`config.mk`:
```
export PLATFORM = ihp-sg13g2
export DESIGN_NAME = debug_ctrl_flat
export DESIGN_NICKNAME = d
export VERILOG_FILES = /design/src/rtl/debug_pkg.sv /design/src/rtl/debug_ctrl_if.sv /design/src/rtl/debug_trigger.sv /design/src/rtl/debug_ctrl.sv /design/src/flat_wrapper.sv
export SDC_FILE = /design/constraint.sdc
export NUM_CORES = 1
export LEC_CHECK = 0
export BUFFER_PORTS_ARGS = -buffer_cell sg13g2_buf_2
export CAP_MARGIN = 5
export CORE_MARGIN = 24
export CORE_UTILIZATION = 30
export DETAILED_ROUTE_END_ITERATION = 7
export PLACE_DENSITY_LB_ADDON = 0.1
export SLEW_MARGIN = 20
export SYNTH_ARGS = -nofsm -noshare
export SYNTH_HDL_FRONTEND = slang
export SYNTH_HIERARCHICAL = 1
export SYNTH_SLANG_ARGS = --single-unit
```
`constraint.sdc`:
```
create_clock -name clk -period 2.05 [get_ports clk]
set_clock_uncertainty 0.15 [all_clocks]
set_input_delay 0.3075 -clock clk [delete_from_list [all_inputs] [get_ports clk]]
set_output_delay 0.3075 -clock clk [all_outputs]
set_load 0.05 [all_outputs]
```
`src/rtl/debug_pkg.sv`:
```
// Shared types and constants for the debug capture sequencer.
package debug_pkg;

  typedef enum logic [2:0] {
    IDLE,
    WAIT_TRIG,
    CAPTURE,
    HEADER,
    FETCH,
    SEND
  } state_t;

  localparam logic [7:0] SYNC0 = 8'hA5;
  localparam logic [7:0] SYNC1 = 8'h5A;

  // Bytes needed to carry one buffer entry, rounded up.
  function automatic int calc_bytes(input int numwords, input int wordlen);
    return (numwords * wordlen + 7) / 8;
  endfunction

endpackage

```
`src/rtl/debug_ctrl_if.sv`:
```
// Buffer-port and byte-stream signals between the sequencer and its neighbours.
interface debug_ctrl_if #(
  parameter int WORDLEN  = 24,
  parameter int NUMWORDS = 2,
  parameter int ADDRW    = 12
);
  logic                        buf_we;
  logic [ADDRW-1:0]            buf_waddr;
  logic [ADDRW-1:0]            buf_raddr;
  logic [NUMWORDS*WORDLEN-1:0] buf_rdata;
  logic [7:0]                  tx_data;
  logic                        tx_valid;
  logic                        tx_ready;

  modport master (
    output buf_we, buf_waddr, buf_raddr, tx_data, tx_valid,
    input  buf_rdata, tx_ready
  );

  modport slave (
    input  buf_we, buf_waddr, buf_raddr, tx_data, tx_valid,
    output buf_rdata, tx_ready
  );
endinterface

```
`src/rtl/debug_trigger.sv`:
```
// Arm edge detector and signed level-crossing trigger for the capture sequencer.
module debug_trigger #(
  parameter int WORDLEN = 24
) (
  input  logic                      clk,
  input  logic                      reset,
  input  logic                      arm,
  input  logic                      idle,
  input  logic                      sampling,
  input  logic                      trig_mode,
  input  logic signed [WORDLEN-1:0] trig_level,
  input  logic                      data_in_valid,
  input  logic signed [WORDLEN-1:0] trig_sample,
  output logic                      arm_rise,
  output logic                      trig_hit
);

  logic                      arm_q;
  logic                      have_prev;
  logic signed [WORDLEN-1:0] prev;
  logic                      crossing;

  assign arm_rise = arm & ~arm_q;

  // NOTE: sequential state uses non-blocking assignments so every register
  // samples the pre-edge values regardless of statement order.
  always_ff @(posedge clk) begin
    if (reset) begin
      arm_q     <= 1'b0;
      prev      <= '0;
      have_prev <= 1'b0;
    end else begin
      arm_q <= arm;
      if (idle && arm_rise) begin
        prev      <= trig_level;
        have_prev <= 1'b0;
      end else if (sampling && data_in_valid) begin
        prev      <= trig_sample;
        have_prev <= 1'b1;
      end
    end
  end

  // The first sample after arming never counts as a crossing.
  assign crossing = have_prev && (prev <= trig_level) && (trig_sample > trig_level);
  assign trig_hit = data_in_valid && (!trig_mode || crossing);

endmodule

```
`src/rtl/debug_ctrl.sv`:
```
// Capture sequencer: trigger, fill the debug buffer, then stream it out as bytes.
module debug_ctrl
  import debug_pkg::*;
#(
  parameter int WORDLEN    = 24,
  parameter int NUMWORDS   = 2,
  parameter int ADDRW      = 12,
  parameter int RD_LATENCY = 2
) (
  input  logic                      clk,
  input  logic                      reset,
  input  logic                      arm,
  input  logic                      trig_mode,
  input  logic signed [WORDLEN-1:0] trig_level,
  input  logic                      data_in_valid,
  input  logic signed [WORDLEN-1:0] trig_sample,
  debug_ctrl_if.master              bus,
  output logic                      busy,
  output logic                      done
);

  localparam int BYTES = calc_bytes(NUMWORDS, WORDLEN);
  localparam int SHW   = BYTES * 8;
  localparam int LATW  = $clog2(RD_LATENCY + 1);
  localparam int BCW   = $clog2(BYTES + 1);
  localparam logic [ADDRW-1:0] LAST_ADDR = '1;

  state_t           state, state_next;
  logic [ADDRW-1:0] waddr, raddr;
  logic [SHW-1:0]   shreg;
  logic [LATW-1:0]  lat_cnt;
  logic [BCW-1:0]   byte_cnt;
  logic             hdr_sel;
  logic             we;
  logic             arm_rise, trig_hit;
  logic             fetch_load, last_byte;

  debug_trigger #(.WORDLEN(WORDLEN)) u_trigger (
    .clk           (clk),
    .reset         (reset),
    .arm           (arm),
    .idle          (state == IDLE),
    .sampling      (state == WAIT_TRIG),
    .trig_mode     (trig_mode),
    .trig_level    (trig_level),
    .data_in_valid (data_in_valid),
    .trig_sample   (trig_sample),
    .arm_rise      (arm_rise),
    .trig_hit      (trig_hit)
  );

  assign fetch_load = (lat_cnt == LATW'(RD_LATENCY));
  assign last_byte  = (byte_cnt == BCW'(BYTES - 1));

  always_ff @(posedge clk) begin
    if (reset) state <= IDLE;
    else       state <= state_next;
  end

  // NOTE: every variable gets a default before the case so no path leaves it
  // unassigned, which would otherwise infer a latch.
  always_comb begin
    state_next = state;
    we         = 1'b0;
    unique case (state)
      IDLE:      if (arm_rise) state_next = WAIT_TRIG;
      WAIT_TRIG: if (trig_hit) begin
        we         = 1'b1;
        state_next = (waddr == LAST_ADDR) ? HEADER : CAPTURE;
      end
      CAPTURE:   if (data_in_valid) begin
        we = 1'b1;
        if (waddr == LAST_ADDR) state_next = HEADER;
      end
      HEADER:    if (bus.tx_ready && hdr_sel) state_next = FETCH;
      FETCH:     if (fetch_load) state_next = SEND;
      SEND:      if (bus.tx_ready && last_byte)
        state_next = (raddr == LAST_ADDR) ? IDLE : FETCH;
      default:   state_next = IDLE;
    endcase
  end

  always_ff @(posedge clk) begin
    if (reset) begin
      waddr    <= '0;
      raddr    <= '0;
      shreg    <= '0;
      lat_cnt  <= '0;
      byte_cnt <= '0;
      hdr_sel  <= 1'b0;
      done     <= 1'b0;
    end else begin
      done <= 1'b0;
      if (state == IDLE && arm_rise) begin
        waddr   <= '0;
        raddr   <= '0;
        hdr_sel <= 1'b0;
      end
      if (we) waddr <= waddr + 1'b1;
      if (state == HEADER && bus.tx_ready) begin
        hdr_sel <= ~hdr_sel;
        if (hdr_sel) begin
          raddr   <= '0;
          lat_cnt <= '0;
        end
      end
      // raddr is held through FETCH; the load lands RD_LATENCY cycles in.
      if (state == FETCH) begin
        if (fetch_load) begin
          shreg    <= SHW'(bus.buf_rdata);
          byte_cnt <= '0;
        end else begin
          lat_cnt <= lat_cnt + 1'b1;
        end
      end
      if (state == SEND && bus.tx_ready) begin
        if (last_byte) begin
          lat_cnt <= '0;
          if (raddr == LAST_ADDR) done  <= 1'b1;
          else                    raddr <= raddr + 1'b1;
        end else begin
          shreg    <= shreg << 8;
          byte_cnt <= byte_cnt + 1'b1;
        end
      end
    end
  end

  assign busy          = (state != IDLE);
  assign bus.buf_we    = we;
  assign bus.buf_waddr = waddr;
  assign bus.buf_raddr = raddr;
  assign bus.tx_valid  = (state == HEADER) || (state == SEND);
  assign bus.tx_data   = (state == HEADER) ? (hdr_sel ? SYNC1 : SYNC0) :
                         (state == SEND)   ? shreg[SHW-1 -: 8] : 8'h00;

endmodule

```
`src/flat_wrapper.sv`:
```
// flat-port wrapper written by rule: the top's interface ports become plain ports
module debug_ctrl_flat import debug_pkg::*;
#(
  parameter int WORDLEN    = 24,
  parameter int NUMWORDS   = 2,
  parameter int ADDRW      = 12,
  parameter int RD_LATENCY = 2
)
  (clk, reset, arm, trig_mode, trig_level, data_in_valid, trig_sample, busy, done, bus_buf_we, bus_buf_waddr, bus_buf_raddr, bus_tx_data, bus_tx_valid, bus_buf_rdata, bus_tx_ready);
  debug_ctrl_if #(.WORDLEN(WORDLEN), .NUMWORDS(NUMWORDS), .ADDRW(ADDRW)) bus_i ();
  input  logic clk;
  input  logic reset;
  input  logic arm;
  input  logic trig_mode;
  input  logic signed [WORDLEN-1:0] trig_level;
  input  logic data_in_valid;
  input  logic signed [WORDLEN-1:0] trig_sample;
  output logic busy;
  output logic done;
  output wire logic [$bits(bus_i.buf_we)-1:0] bus_buf_we;
  output wire logic [$bits(bus_i.buf_waddr)-1:0] bus_buf_waddr;
  output wire logic [$bits(bus_i.buf_raddr)-1:0] bus_buf_raddr;
  output wire logic [$bits(bus_i.tx_data)-1:0] bus_tx_data;
  output wire logic [$bits(bus_i.tx_valid)-1:0] bus_tx_valid;
  input wire logic [$bits(bus_i.buf_rdata)-1:0] bus_buf_rdata;
  input wire logic [$bits(bus_i.tx_ready)-1:0] bus_tx_ready;
  assign bus_buf_we = bus_i.buf_we;
  assign bus_buf_waddr = bus_i.buf_waddr;
  assign bus_buf_raddr = bus_i.buf_raddr;
  assign bus_tx_data = bus_i.tx_data;
  assign bus_tx_valid = bus_i.tx_valid;
  assign bus_i.buf_rdata = bus_buf_rdata;
  assign bus_i.tx_ready = bus_tx_ready;
  debug_ctrl #(.WORDLEN(WORDLEN), .NUMWORDS(NUMWORDS), .ADDRW(ADDRW), .RD_LATENCY(RD_LATENCY)) u_core (.clk(clk), .reset(reset), .arm(arm), .trig_mode(trig_mode), .trig_level(trig_level), .data_in_valid(data_in_valid), .trig_sample(trig_sample), .bus(bus_i), .busy(busy), .done(done));
endmodule
```
==> results of run 1 <==
## placed cells by master, fill, tap and decap left out, types with 2 or more instances in the layout
cell type / count
a21o_1: 6
a21oi_1: 58
a21oi_2: 3
a221oi_1: 53
a22oi_1: 6
and2_1: 48
and4_1: 2
buf_1: 177
buf_16: 17
buf_2: 148
buf_4: 5
buf_8: 5
dfrbpq_1: 104
dfrbpq_2: 4
dlygate4sd3_1: 9
inv_1: 37
mux2_1: 24
nand2_1: 53
nand2b_1: 44
nand3_1: 23
nand3b_1: 10
nand4_1: 17
nor2_1: 133
nor2_2: 3
nor2b_1: 31
nor3_1: 74
nor3_2: 2
nor4_1: 7
o21ai_1: 55
or2_1: 6
or3_1: 3
or4_1: 2
tiehi: 108
xnor2_1: 24
xor2_1: 5
## final timing paths
path,start,end,depth (start not counted)
setup / recovery,u_core/u_trigger/prev[18],bus_buf_we,13
hold / removal,reset,u_core/bus.buf_waddr[6],2
setup reg to reg,u_core/u_trigger/prev[18],u_core/bus.buf_waddr[10],17
hold reg to reg,u_core/shreg[7],u_core/shreg[7],2
## kinds of logic (layout without fill, tap and decap cells)
logic type / count (synthesis) / after routing / synth area share
xor+xnor: 29 / 29 / 0.03270
simple gates: 463 / 463 / 0.3119
other cells: 2 / 108 / 0.001128
mux: 24 / 24 / 0.03383
flops: 108 / 108 / 0.4110
compound gates: 181 / 181 / 0.1529
buf+inv: 98 / 399 / 0.05652
## synthesized netlist by cell type
| master | number |
|---|---|
| nor2_1 | 136 |
| nand3_1 | 23 |
| inv_2 | 1 |
| xnor2_1 | 24 |
| a21o_1 | 6 |
| nor4_2 | 1 |
| buf_4 | 2 |
| nand2b_1 | 44 |
| or3_1 | 3 |
| nand2_1 | 53 |
| mux2_1 | 24 |
| dfrbpq_1 | 108 |
| a221oi_1 | 53 |
| inv_1 | 33 |
| xor2_1 | 5 |
| buf_2 | 16 |
| nor3_2 | 2 |
| and4_2 | 1 |
| nor3_1 | 74 |
| buf_1 | 44 |
| nand3b_1 | 10 |
| tiehi | 2 |
| nor2b_1 | 31 |
| and2_1 | 48 |
| buf_8 | 2 |
| and3_1 | 1 |
| a21oi_1 | 60 |
| a22oi_1 | 6 |
| or4_1 | 2 |
| o21ai_1 | 55 |
| nand4_1 | 17 |
| a21oi_2 | 1 |
| or2_1 | 6 |
| nand2b_2 | 1 |
| nor4_1 | 7 |
| and4_1 | 2 |
| nand2_2 | 1 |
## layer usage
layer | global-route usage | vias to the layer above
Metal5 | 0 | -
Metal2 | 0.1692 | 3228
Metal3 | 0.1082 | 96
Metal4 | 0 | 0
Metal1 | - | 3931
## state kept, by name (all words and copies together) (netlist names)
register	flops
u_core/state	3
u_core/bus.buf_waddr	12
u_core/u_trigger/arm_q	1
u_core/shreg	48
u_core/done	1
u_core/bus.buf_raddr	12
u_core/byte_cnt	3
u_core/u_trigger/have_prev	1
u_core/hdr_sel	1
u_core/lat_cnt	2
u_core/u_trigger/prev	24
## through the flow
stage / hold slack, ps / instances / area, sq um / setup slack [ps] / utilization
floorplan: 115.5 / 1011 / 13680 / -49.80 / -
global placement: 141.1 / 1279 / 15880 / -401.3 / 0.3760
detailed placement: 144.7 / 1279 / 15880 / -427.5 / 0.3760
CTS: 46.72 / 1311 / 16860 / -475.8 / 0.3994
global route: 46.89 / 1312 / 16920 / -625.5 / 0.4006
finish: 65.51 / 1312 / 16920 / -399.9 / 0.4006
## report_power, final
group	switching, mW	internal, mW
sequential	0.0816	3.06
clock	0.655	1.18
combinational	0.639	0.577
total	1.38	4.81
## timing repair
item	in CTS	in global routing
pin swaps	9	9
setup buffers	2	3
hold endpoints to repair	9	0
endpoints found under the setup margin	15	16
gates resized for setup	10	6
hold buffers	9	0
gates cloned	0	0
## layout make-up
| cell class | count | area, sq um |
|---|---|---|
| Inverter | 34 | 214.1 |
| Timing Repair Buffer | 344 | 2987 |
| Tie cell | 108 | 783.8 |
| Clock buffer | 17 | 749.3 |
| Sequential cell | 108 | 5298 |
| Fill cell | 2771 | 25310 |
| Multi-Input combinational cell | 697 | 6862 |
| Clock inverter | 4 | 21.77 |
==> impl_metrics.tcl, run 1 <==
set metrics [dict create \
    status "finished with violations" \
    violations "fanout limit, setup timing" \
    first_pass_iters 4 \
    grt_max_degree 17 \
    cts_buffer_depth 2 \
    grt_pass1_wl_um 51230 \
    core_sq_um 42230 \
    critical_path_class "flop to primary output" \
    ant_nets 0 \
    final_layout_size_suffix_gt1_frac 0.1463 \
    fin_ws_ps -399.9 \
    clock.fmax_mhz 408.2 \
    gp_congestion 0.5408 \
    drt_iter0_markers 343 \
    required_ps 1590 \
    avgRoutedWirePerCell_um 25.21 \
    p_per_area_nw_per_um2 365.7 \
    finalCritPeriodShare 1.195 \
    rows 54 \
    wl_metal4_um 595 \
    syn-cell-area_sq_um 12870 \
    grtUsageTotal 0.06781 \
    p_leak_nw 1649 \
    ys_ff_latch 108 \
    cts_buffers 17 \
    dp_hpwl_um 26930 \
    synth_area_per_cell_sq_um 14.22 \
    start_kind "flop" \
    clk_pin_slew_ps 30 \
    top_layer "Metal4" \
    n_tap_cell 0 \
    cts-root-buf "buf_8" \
    max_slew_margin 0.8587 \
    nets 1412 \
    ys.warnings.count 5 \
    clock_sinks 108 \
    holdCritPathClass "input port to flop" \
    period_needed_ps 2450 \
    slowest_delay_ps 220 \
    finalHoldViolCount 0 \
    crit_top_cell "nand4_1" \
    drc 0 \
    num_io_pins 138 \
    drv_fanout 1 \
    clock_latency_ps 310 \
    antenna_found_initial 0 \
    die_area_sq_um 65100 \
    area_growth_pct 31.40 \
    crit_buf_inv 4 \
    port_buffers 137 \
    vias 7255 \
    diodes 0 \
    crit_chain "xnor2_1 -> nand4_1 -> nor4_2 -> nand4_1 -> o21ai_1 -> a21oi_1 -> a221oi_1 -> buf_2 -> nand3b_1 -> a21o_1 -> buf_8 -> inv_16 -> buf_16" \
    crit_family "simple AND/OR/NAND/NOR gates" \
    p_total_mw 6.186 \
    wl_metal2_um 18050 \
    synth_top_area_frac 0.4110 \
    yosysUniqueCellTypes 37 \
    vias_per_cell 5.530 \
    start_util 0.3048 \
    fin_setup_tns_ps -3798 \
    end_kind "primary output" \
    drv_cap 0 \
    finalMaxSlewViolations 0 \
    crit_slowest_cell "nand4_1" \
    routed_wl_um 33080 \
    grt_overflow_total 0 \
    path_max_fanout 2 \
    seq_area_frac_synth 0.4110 \
    dieHeight_um 255.2 \
    finalSetupViolCount 15 \
    synth_cells 905 \
    worst_slew_pin_slew_ps 354.2 \
    yosys.area.top_type "dfrbpq_1" \
    cts_tree "built" \
    grt_pass1_vias 7679 \
    arrival_ps 1990 \
    rsz0062_at_grt "yes" \
    wl_metal3_um 14430 \
    synth_top_cells_by_area "dfrbpq_1, nor2_1, a221oi_1" \
    die_w_um 255.2 \
    peakVddDrop_mv 3.636 \
    ff2ff_setup_slack_ps -320 \
    cts_htree_levels 4 \
]
(Power assumes the default switching activity.)
==> run 2: changes to the inputs <==
--- a/config.mk
+++ b/config.mk
@@ -5,11 +5,11 @@
 export SDC_FILE = /design/constraint.sdc
 export NUM_CORES = 1
 export LEC_CHECK = 0
-export BUFFER_PORTS_ARGS = -buffer_cell sg13g2_buf_2
 export CAP_MARGIN = 5
 export CORE_MARGIN = 24
 export CORE_UTILIZATION = 30
 export DETAILED_ROUTE_END_ITERATION = 7
+export DONT_BUFFER_PORTS = 1
 export PLACE_DENSITY_LB_ADDON = 0.1
 export SLEW_MARGIN = 20
 export SYNTH_ARGS = -nofsm -noshare
==> run 2 against run 1 <==
Net effect:
- the run ends with hold timing, fanout limit, setup timing unresolved
- combinational power fell by 7%
- first-iteration DRC count rose by 7.3%
- die area did not move
- fmax shrank 0.18%
- total power shrank 1.5%
- count of clock-buffer cells in the layout unchanged
- setup slack got worse by 4.5 ps
- critical path type unchanged
- design area decreased by 4.9%
- final cell count shrank 11%
==> impl_metrics.tcl, run 2 (synthesis results as in run 1) <==
set metrics [dict create \
    num_io_pins 138 \
    top_register "u_core/shreg" \
    final_cell_mix "nor2_1, buf_1, tiehi, dfrbpq_1, nor3_1" \
    wl_metal3_um 14530 \
    nets 1269 \
    wl_metal4_um 557 \
    antenna_found_initial 0 \
    grt_pass1_vias 7060 \
    die_w_um 255.2 \
    cts_buffers 17 \
    dp.cells 1081 \
    finalSetupViolCount 15 \
    fin_setup_tns_ps -3028 \
    final_layout_size_suffix_gt1_frac 0.05731 \
    vias_per_cell 5.862 \
    gp_congestion 0.5215 \
    ant_nets 0 \
    worst_slew_pin_slew_ps 451.6 \
    slowest_delay_ps 190 \
    stdcell_count 1169 \
    die_area_sq_um 65100 \
    status "finished with violations" \
    pwr-share-clk 0.299 \
    max_slew_margin 0.8199 \
    arrival_ps 2000 \
    top_regs "u_core/shreg (48), u_core/u_trigger/prev (24)" \
    rows 54 \
    grt_pass1_wl_um 50370 \
    start_kind "flop" \
    power.share.switching 0.2139 \
    finalCritPeriodShare 1.197 \
    layout_commonest_cell "nor2_1" \
    cts_tree "built" \
    seqPwrFrac 0.514 \
    n_tap_cell 0 \
    rsz0062_at_grt "yes" \
    required_ps 1590 \
    start_util 0.3048 \
    combPwrFrac 0.187 \
    fin_ws_ps -404.4 \
    grtUsageTotal 0.06756 \
    drv_fanout 1 \
    grt_max_degree 73 \
    critical_path_class "flop to primary output" \
    diodes 0 \
    finalMaxSlewViolations 0 \
    clk_pin_slew_ps 30 \
    cts_htree_levels 4 \
    crit_chain "xnor2_1 -> nand4_1 -> nor4_2 -> nand4_1 -> o21ai_1 -> a21oi_1 -> a221oi_1 -> buf_2 -> nand3b_1 -> a21o_1 -> buf_8 -> inv_16 -> buf_16" \
    peakVddDrop_mv 4.898 \
    p_per_area_nw_per_um2 378.6 \
    violations "hold timing, fanout limit, setup timing" \
    wl_metal2_um 18130 \
    drc 0 \
    crit_slowest_cell "dfrbpq_1" \
    holdCritPathClass "input port to flop" \
    avgRoutedWirePerCell_um 28.42 \
    clock.fmax_mhz 407.4 \
    cts-root-buf "buf_8" \
    final.fill_count 2776 \
    hold-worst-slack_ps -56.54 \
    drv_cap 0 \
    routed_wl_um 33220 \
    finalHoldViolCount 65 \
    dieHeight_um 255.2 \
    crit_top_cell "nand4_1" \
    drt_iter0_markers 368 \
    largest_reg_flops 48 \
    path_max_fanout 2 \
    area_growth_pct 25.02 \
    switchingPower_mw 1.303 \
    vias 6853 \
    core_sq_um 42230 \
    grt_overflow_total 0 \
    clock_latency_ps 300 \
    first_pass_iters 4 \
    port_buffers 0 \
    end_kind "primary output" \
    internal_power_mw 4.788 \
    p_leak_nw 1697 \
    utilization 0.3811 \
    design_area_sq_um 16090 \
    dp_hpwl_um 25230 \
    period_needed_ps 2454 \
    cts_buffer_depth 2 \
    postPlaceCellArea_sq_um 14240 \
    clock_sinks 108 \
]
==> run 2: worst paths after layout <==
check	start	end	slack (ps)	cells after the start
setup / recovery	u_core/u_trigger/prev[22]	bus_buf_we	-400	13
hold / removal	reset	u_core/hdr_sel	-60	1
setup reg to reg	u_core/u_trigger/prev[22]	u_core/bus.buf_waddr[6]	-280	17
hold reg to reg	u_core/shreg[2]	u_core/shreg[2]	150	2
==> run 2: power by group through the flow <==
| stage | combinational (mW) | sequential (mW) | clock [mW] |
|---|---|---|---|
| 2_1_floorplan | 0.757 | 3.14 | 0 |
| 3_3_place_gp | 1.01 | 3.16 | 0 |
| 3_5_place_dp | 1.01 | 3.16 | 0 |
| 4_1_cts | 1.10 | 3.13 | 1.88 |
| 5_1_grt | 1.26 | 3.14 | 1.97 |
| 6_report | 1.14 | 3.13 | 1.82 |
==> run 2: through the flow <==
step	power, mW	worst slack [ps]	hold WS, ps
floorplan	3.898	-49.80	115.5
CTS	6.113	-412.9	0.04685
finish	6.092	-404.4	-56.54
global placement	4.173	-333.4	140.1
global route	6.368	-569.7	2.605
detailed placement	4.165	-361.8	146.6
==> run 2: timing repair <==
action / CTS / global route
setup endpoints to repair: 15 / 23
pin swaps: 13 / 5
setup buffers: 6 / 5
endpoints found under the hold margin: 66 / 1
hold buffers: 53 / 1
gates resized for setup: 6 / 15
==> run 2: cell type report <==
| class | instances | area, sq um | area share |
|---|---|---|---|
| Multi-Input combinational cell | 697 | 6878 | 0.4274 |
| Sequential cell | 108 | 5293 | 0.3289 |
| Timing Repair Buffer | 201 | 2154 | 0.1338 |
| Tie cell | 108 | 783.8 | 0.04870 |
| Clock buffer | 17 | 749.3 | 0.04656 |
| Inverter | 34 | 214.1 | 0.01330 |
| Clock inverter | 4 | 21.77 | 0.001353 |
==> run 2: layer usage <==
metal   global-route usage  part of all wire  vias to the layer above
Metal2              0.1695              0.55                     3107
Metal3              0.1071              0.44                       96
Metal5                   0                 0                        -
Metal4                   0             0.017                        0
Metal1                   -                 -                     3650
==> run 2: critical path: cells and delay by family, from the launching register on <==
family          cells  cell delay [ps]
compound gates      4              520
simple gates        4              580
xor+xnor            1               90
buf+inv             4              330
flops               1              190
